==> config.mk <==
export PLATFORM = asap7
export DESIGN_NAME = hazard_stall_unit_flat
export DESIGN_NICKNAME = d
export VERILOG_FILES = /design/src/rtl/hazard_pkg.sv /design/src/rtl/hazard_stall_unit_if.sv /design/src/rtl/hazard_stall_unit_npu_watchdog.sv /design/src/rtl/hazard_stall_unit.sv /design/src/flat_wrapper.sv
export SDC_FILE = /design/constraint.sdc
export NUM_CORES = 1
export LEC_CHECK = 0
export BUFFER_PORTS_ARGS = -buffer_cell BUFx2_ASAP7_75t_R
export CAP_MARGIN = 20
export CORE_ASPECT_RATIO = 0.5
export CORE_UTILIZATION = 50
export CORNER = TC
export CTS_BUF_LIST = BUFx2_ASAP7_75t_R
export DETAILED_ROUTE_END_ITERATION = 10
export PLACE_DENSITY = 0.84
export SLEW_MARGIN = 10
export SYNTH_ARGS = -nofsm -noshare
export SYNTH_HDL_FRONTEND = slang
export SYNTH_HIERARCHICAL = 1
export SYNTH_MINIMUM_KEEP_SIZE = 0
export SYNTH_SLANG_ARGS = --single-unit
==> constraint.sdc <==
# times in ps, capacitances in fF
create_clock -name clk -period 360 [get_ports clk]
set_input_delay 72 -clock clk [delete_from_list [all_inputs] [get_ports clk]]
set_output_delay 72 -clock clk [all_outputs]
set_load 10 [all_outputs]
==> src/rtl/hazard_pkg.sv <==
// Shared constants, FSM state type and opcode decode helpers for the
// decode-stage hazard / NPU stall controller.
package hazard_pkg;

  localparam logic [6:0] OP_R       = 7'b0110011;
  localparam logic [6:0] OP_IALU    = 7'b0010011;
  localparam logic [6:0] OP_LOAD    = 7'b0000011;
  localparam logic [6:0] OP_STORE   = 7'b0100011;
  localparam logic [6:0] OP_BRANCH  = 7'b1100011;

  localparam logic [6:0] MATR_FUNCT7 = 7'b0000011;

  typedef enum logic [1:0] {
    ST_IDLE = 2'd0,
    ST_REQ  = 2'd1,
    ST_BUSY = 2'd2,
    ST_DONE = 2'd3
  } npu_state_e;

  // rs1 is read by every supported opcode; anything else never hazards.
  function automatic logic uses_rs1(input logic [6:0] opcode);
    logic used;
    case (opcode)
      OP_R, OP_IALU, OP_LOAD, OP_STORE, OP_BRANCH: used = 1'b1;
      default:                                     used = 1'b0;
    endcase
    return used;
  endfunction

  // rs2 is read only by register-register ALU ops, stores and branches.
  function automatic logic uses_rs2(input logic [6:0] opcode);
    logic used;
    case (opcode)
      OP_R, OP_STORE, OP_BRANCH: used = 1'b1;
      default:                   used = 1'b0;
    endcase
    return used;
  endfunction

endpackage

==> src/rtl/hazard_stall_unit_if.sv <==
// Signal bundle between the decode stage / NPU and the hazard stall unit.
// The master side drives instruction fields and NPU handshake inputs; the
// slave side (the stall unit) returns pipeline control.
interface hazard_stall_unit_if;

  logic [6:0] id_opcode;
  logic [6:0] id_funct7;
  logic [4:0] id_rs1;
  logic [4:0] id_rs2;
  logic       ex_mem_read;
  logic [4:0] ex_rd;
  logic       npu_ready;
  logic       npu_done;

  logic       ctrl_src;
  logic       pc_write;
  logic       ifid_write;
  logic       npu_stall;
  logic       npu_start;
  logic       npu_timeout;

  modport master (
    output id_opcode, id_funct7, id_rs1, id_rs2, ex_mem_read, ex_rd,
           npu_ready, npu_done,
    input  ctrl_src, pc_write, ifid_write, npu_stall, npu_start, npu_timeout
  );

  modport slave (
    input  id_opcode, id_funct7, id_rs1, id_rs2, ex_mem_read, ex_rd,
           npu_ready, npu_done,
    output ctrl_src, pc_write, ifid_write, npu_stall, npu_start, npu_timeout
  );

endinterface

==> src/rtl/hazard_stall_unit_npu_watchdog.sv <==
// Busy-cycle counter for the NPU job. Cleared when the job is launched,
// advanced once per busy cycle; tc_o marks the busy cycle on which the
// count reaches all-ones, i.e. the (2^TIMEOUT_W - 1)-th busy cycle.
module npu_watchdog #(
  parameter int unsigned TIMEOUT_W = 10
) (
  input  logic clk,
  input  logic reset,
  input  logic clr_i,
  input  logic en_i,
  output logic tc_o
);

  localparam logic [TIMEOUT_W-1:0] CNT_ONE = TIMEOUT_W'(1);
  localparam logic [TIMEOUT_W-1:0] CNT_MAX = {TIMEOUT_W{1'b1}};
  localparam logic [TIMEOUT_W-1:0] TC_VAL  = CNT_MAX - CNT_ONE;

  logic [TIMEOUT_W-1:0] cnt_q;
  logic [TIMEOUT_W-1:0] cnt_d;

  // Next count: clear has priority over increment, otherwise hold.
  always_comb begin
    cnt_d = cnt_q;
    if (clr_i) begin
      cnt_d = '0;
    end else if (en_i) begin
      cnt_d = cnt_q + CNT_ONE;
    end else begin
      cnt_d = cnt_q;
    end
  end

  // Counter register with asynchronous reset.
  always_ff @(posedge clk or posedge reset) begin
    if (reset) begin
      cnt_q <= '0;
    end else begin
      cnt_q <= cnt_d;
    end
  end

  // Terminal count: this busy cycle brings the counter to all-ones.
  // Deliberately independent of en_i so the FSM can consume it without a
  // combinational loop through its own enable.
  always_comb begin
    tc_o = (cnt_q == TC_VAL);
  end

endmodule

==> src/rtl/hazard_stall_unit.sv <==
// Decode-stage hazard and stall controller. Inserts a one-cycle bubble on
// load-use hazards and sequences the NPU handshake for the matr
// instruction, freezing the pipeline until the NPU finishes or the
// watchdog expires.
module hazard_stall_unit #(
  parameter int unsigned TIMEOUT_W = 10
) (
  input logic               clk,
  input logic               reset,
  hazard_stall_unit_if.slave bus
);

  import hazard_pkg::*;

  npu_state_e state_q;
  npu_state_e state_d;
  logic       timeout_q;
  logic       timeout_d;

  logic matr_id_s;
  logic rs1_hit_s;
  logic rs2_hit_s;
  logic load_use_s;
  logic wd_clr_s;
  logic wd_en_s;
  logic wd_tc_s;
  logic npu_stall_s;
  logic npu_start_s;
  logic ctrl_src_s;
  logic pc_write_s;
  logic ifid_write_s;

  // Instruction decode: matr detection and load-use hazard against ID/EX.
  always_comb begin
    matr_id_s  = (bus.id_opcode == OP_R) && (bus.id_funct7 == MATR_FUNCT7);
    rs1_hit_s  = uses_rs1(bus.id_opcode) && (bus.ex_rd == bus.id_rs1);
    rs2_hit_s  = uses_rs2(bus.id_opcode) && (bus.ex_rd == bus.id_rs2);
    load_use_s = bus.ex_mem_read && (bus.ex_rd != 5'd0) && (rs1_hit_s || rs2_hit_s);
  end

  npu_watchdog #(
    .TIMEOUT_W (TIMEOUT_W)
  ) u_npu_watchdog (
    .clk   (clk),
    .reset (reset),
    .clr_i (wd_clr_s),
    .en_i  (wd_en_s),
    .tc_o  (wd_tc_s)
  );

  // NPU sequencing FSM: next state, stall/start and watchdog control.
  // A matr that coincides with a load-use hazard waits for the bubble.
  always_comb begin
    state_d     = state_q;
    timeout_d   = timeout_q;
    wd_clr_s    = 1'b0;
    wd_en_s     = 1'b0;
    npu_stall_s = 1'b0;
    npu_start_s = 1'b0;
    case (state_q)
      ST_IDLE: begin
        if (matr_id_s && !load_use_s) begin
          npu_stall_s = 1'b1;
          state_d     = ST_REQ;
        end else begin
          state_d     = ST_IDLE;
        end
      end
      ST_REQ: begin
        npu_stall_s = 1'b1;
        npu_start_s = bus.npu_ready;
        if (bus.npu_ready) begin
          wd_clr_s = 1'b1;
          state_d  = ST_BUSY;
        end else begin
          state_d  = ST_REQ;
        end
      end
      ST_BUSY: begin
        npu_stall_s = 1'b1;
        wd_en_s     = 1'b1;
        if (bus.npu_done) begin
          state_d   = ST_DONE;
        end else if (wd_tc_s) begin
          timeout_d = 1'b1;
          state_d   = ST_DONE;
        end else begin
          state_d   = ST_BUSY;
        end
      end
      ST_DONE: begin
        // Stall drops so matr leaves ID; returning to IDLE unconditionally
        // keeps the same instruction from launching a second job.
        state_d = ST_IDLE;
      end
      default: begin
        state_d = ST_IDLE;
      end
    endcase
  end

  // Pipeline control: bubble on load-use, freeze PC and IF/ID on any stall.
  always_comb begin
    ctrl_src_s = load_use_s;
    if (load_use_s || npu_stall_s) begin
      pc_write_s   = 1'b0;
      ifid_write_s = 1'b0;
    end else begin
      pc_write_s   = 1'b1;
      ifid_write_s = 1'b1;
    end
  end

  // State and sticky timeout flag; reset aborts any job without notifying
  // the NPU.
  always_ff @(posedge clk or posedge reset) begin
    if (reset) begin
      state_q   <= ST_IDLE;
      timeout_q <= 1'b0;
    end else begin
      state_q   <= state_d;
      timeout_q <= timeout_d;
    end
  end

  assign bus.ctrl_src    = ctrl_src_s;
  assign bus.pc_write    = pc_write_s;
  assign bus.ifid_write  = ifid_write_s;
  assign bus.npu_stall   = npu_stall_s;
  assign bus.npu_start   = npu_start_s;
  assign bus.npu_timeout = timeout_q;

endmodule

==> src/flat_wrapper.sv <==
// flat-port wrapper written by rule: the top's interface ports become plain ports
module hazard_stall_unit_flat import hazard_pkg::*;
#(
  parameter int unsigned TIMEOUT_W = 10
)
  (clk, reset, bus_id_opcode, bus_id_funct7, bus_id_rs1, bus_id_rs2, bus_ex_mem_read, bus_ex_rd, bus_npu_ready, bus_npu_done, bus_ctrl_src, bus_pc_write, bus_ifid_write, bus_npu_stall, bus_npu_start, bus_npu_timeout);
  hazard_stall_unit_if bus_i ();
  input logic clk;
  input logic reset;
  input wire logic [$bits(bus_i.id_opcode)-1:0] bus_id_opcode;
  input wire logic [$bits(bus_i.id_funct7)-1:0] bus_id_funct7;
  input wire logic [$bits(bus_i.id_rs1)-1:0] bus_id_rs1;
  input wire logic [$bits(bus_i.id_rs2)-1:0] bus_id_rs2;
  input wire logic [$bits(bus_i.ex_mem_read)-1:0] bus_ex_mem_read;
  input wire logic [$bits(bus_i.ex_rd)-1:0] bus_ex_rd;
  input wire logic [$bits(bus_i.npu_ready)-1:0] bus_npu_ready;
  input wire logic [$bits(bus_i.npu_done)-1:0] bus_npu_done;
  output wire logic [$bits(bus_i.ctrl_src)-1:0] bus_ctrl_src;
  output wire logic [$bits(bus_i.pc_write)-1:0] bus_pc_write;
  output wire logic [$bits(bus_i.ifid_write)-1:0] bus_ifid_write;
  output wire logic [$bits(bus_i.npu_stall)-1:0] bus_npu_stall;
  output wire logic [$bits(bus_i.npu_start)-1:0] bus_npu_start;
  output wire logic [$bits(bus_i.npu_timeout)-1:0] bus_npu_timeout;
  assign bus_i.id_opcode = bus_id_opcode;
  assign bus_i.id_funct7 = bus_id_funct7;
  assign bus_i.id_rs1 = bus_id_rs1;
  assign bus_i.id_rs2 = bus_id_rs2;
  assign bus_i.ex_mem_read = bus_ex_mem_read;
  assign bus_i.ex_rd = bus_ex_rd;
  assign bus_i.npu_ready = bus_npu_ready;
  assign bus_i.npu_done = bus_npu_done;
  assign bus_ctrl_src = bus_i.ctrl_src;
  assign bus_pc_write = bus_i.pc_write;
  assign bus_ifid_write = bus_i.ifid_write;
  assign bus_npu_stall = bus_i.npu_stall;
  assign bus_npu_start = bus_i.npu_start;
  assign bus_npu_timeout = bus_i.npu_timeout;
  hazard_stall_unit #(.TIMEOUT_W(TIMEOUT_W)) u_core (.clk(clk), .reset(reset), .bus(bus_i));
endmodule
==> qor.yml <==
critical_path.max_fanout: 2
numCtsBuffers: 3
boundaryPins: 40
grt_pass1_wl_um: 559
rr_startpoint: "u_core/state_q[0]"
cts.htree.levels: 1
gp_congestion: 0.545
ys_ff_latch: 13
setup_viol: 0
cts-hold-fix-buffers: 0
grt_overflow_total: 0
syn_area_um2: 16.2
relSlewSlack: 0.730
drt_first_pass_iters: 3
layout.area.seq_um2: 4.93
finalCritPeriodShare: 0.985
crit_path_end: "bus_ifid_write"
die_width_um: 10.0
drv_slew: 0
fillers: 161
finalNonFillerCells: 200
tightest_slew_ps: 86.3
nets: 207
synth_comb_area_leader: "simple AND/OR/NAND/NOR gates"
port_buffers: 39
yosysSeqAreaShare: 0.305
clock_path_buffers: 2
cp_slowest_cell: "OR5x1"
yosys_warnings: 34
synth_top_area_frac: 0.305
fp.dieH_um: 6.02
wirelength_um: 331
clock.fmax_mhz: 2820
synth-compound-area-share: 0.148
gr-usage-all-layers: 0.0724
critPathLaunch: "bus_id_funct7[2]"
end_kind: "primary output"
regToRegSetupSlack_ps: 87
synth_top_area_cell: "DFFASRHQNx1"
final_layout_size_suffix_gt1_frac: 0.471
path_clk_slew_ps: 24
dp.cells: 195
ys_top_cells_by_area: "DFFASRHQNx1, XNOR2x2, OR5x1, OAI21x1, INVx1"
hp-class: "in -> async"
antenna_left: 0
layout_setup_ws_ps: 5.51
syn_to_final_growth_pct: 26.1
grt_pass1_vias: 1244
core.rowCount: 14
avgSynthCellArea_um2: 0.134
remaining_drc_errors: 0
drv_cap: 0
cp_cell_sequence: "BUFx2, OR2x2, OR5x1, OR5x1, NAND2x1, NOR2x2, BUFx2"
multi_input_comb_area_um2: 9.84
p_per_area_nw_per_um2: 13800
synth_xor_area_frac: 0.109
n_antenna_cell: 0
grt_max_degree: 11
dpl.hpwl_um: 277
pre_cts_ws_ps: -0.691
r2r_cells: 6
finalHoldViolations: 0
r2r-end: "u_core/u_npu_watchdog/cnt_q[5]"
p_leak_nw: 14.2
yosysUniqueCellTypes: 30
critical-path-max-stage-delay_ps: 51
critPathRequiredTime_ps: 288
clock_latency_ps: 42
fin_skew_ps: 2.81
die_area_um2: 60.5
startpoint_type: "input pin"
via_per_inst: 6.44
synthSimpleGateAreaFrac: 0.344
crit_family: "simple AND/OR/NAND/NOR gates"
outcome: "finished clean"
synth_adder_area_share: 0
cts_num_sinks: 13
core_area_um2: 30.2
cts_tree: "built"
final_cell_mix: "BUFx2, INVx1, DFFASRHQNx1, TIEHIx1"
critical_path_buf_inv_count: 2
crit_arrival_ps: 282
final_common_cell: "BUFx2"
ir_worst_vdd_mv: 3.32
vias: 1287
period_needed_ps: 354
syn_inst: 121
drt_iter0_markers: 26
wl_per_cell_um: 1.66
crit_cells: 7
initial_core_util: 0.535
cts_root_buf: "BUFx2"
critPathKind: "in -> out"
==> power breakdown <==
part / total, mW / internal (mW) / leakage (nW) / switching (mW)
registers: 0.0917 / 0.0638 / 2.05 / 0.0279
logic: 0.165 / 0.0714 / 11.9 / 0.0932
clock network: 0.0253 / 0.0113 / 0.273 / 0.0140
total: 0.282 / 0.146 / 14.2 / 0.135
==> stage by stage <==
step	power, mW	setup TNS (ps)	instance area [um^2]	hold WS, ps	utilization
3_5_place_dp	0.250	-0.691	19.9	70.3	0.660
3_3_place_gp	0.247	0	19.9	67.4	0.660
6_report	0.282	0	20.4	28.4	0.675
5_1_grt	0.291	-6.19	20.4	27.2	0.675
2_1_floorplan	0.235	0	16.8	57.5	-
4_1_cts	0.277	0	20.3	28.5	0.673
==> state kept, by name (all words and copies together) (netlist names) <==
signal,flops
u_core/bus.npu_timeout,1
u_core/state_q,2
u_core/u_npu_watchdog/cnt_q,10
==> timing repair <==
action                                  4_1_cts  5_1_grt
pin swaps                                     0        1
resized for setup                             1        2
setup buffers                                 1        0
endpoints found under the setup margin        3        3
hold endpoints to repair                      0        0
==> routing by layer <==
| layer | part of all wire | routed length (um) | global-route usage |
|---|---|---|---|
| M2 | 0.33 | 109 | 0.139 |
| M3 | 0.45 | 150 | 0.136 |
| M6 | 0 | 0 | 0 |
| M7 | 0 | 0 | 0 |
| M5 | 0.018 | 6 | 0.0120 |
| M4 | 0.19 | 63 | 0.0669 |
==> synthesized netlist by cell type <==
| cell | instances |
|---|---|
| BUFx3 | 1 |
| AND3x1 | 4 |
| OAI21x1 | 7 |
| NOR2x1 | 6 |
| TIEHIx1 | 2 |
| AND2x2 | 5 |
| XOR2x2 | 1 |
| XNOR2x2 | 10 |
| BUFx6f | 3 |
| BUFx2 | 2 |
| INVx2 | 1 |
| OR3x1 | 3 |
| AO21x1 | 2 |
| AOI211x1 | 1 |
| NAND2x1 | 4 |
| OR5x1 | 10 |
| AO31x2 | 2 |
| AND5x1 | 2 |
| AND4x1 | 2 |
| OR4x1 | 4 |
| NOR3x1 | 4 |
| OA21x2 | 2 |
| OA211x2 | 1 |
| DFFASRHQNx1 | 13 |
| NAND2x2 | 2 |
| OR2x2 | 8 |
| OA31x2 | 1 |
| AO21x2 | 1 |
| INVx1 | 16 |
| AOI21x1 | 1 |
==> worst min path at each step <==
stage	start	endpoint	slack, ps	cells after the start
after floorplan	reset	u_core/bus.npu_timeout	58	1
after global placement	u_core/bus.npu_timeout	u_core/bus.npu_timeout	67	2
after detailed placement	u_core/bus.npu_timeout	u_core/bus.npu_timeout	70	2
after CTS	reset	u_core/bus.npu_timeout	28	2
after global routing	reset	u_core/bus.npu_timeout	27	2
final	reset	u_core/state_q[1]	28	2
==> kinds of logic (layout without fill, tap and decap cells) <==
| kind of cell | count (synthesis) | after routing |
|---|---|---|
| simple gates | 54 | 54 |
| compound gates | 18 | 18 |
| flops | 13 | 13 |
| xor+xnor | 11 | 11 |
| buf+inv | 23 | 63 |
| other cells | 2 | 13 |
==> final cells by class <==
class | count | share of cell area
well taps | 28 | 0.0401
clock buffers | 4 | 0.0143
repair buffers | 42 | 0.156
tie cells | 13 | 0.0279
flip-flops and latches | 13 | 0.242
multi-input cells | 83 | 0.483
inverters | 17 | 0.0372
Note: power is estimated with default switching activity, not from simulation.
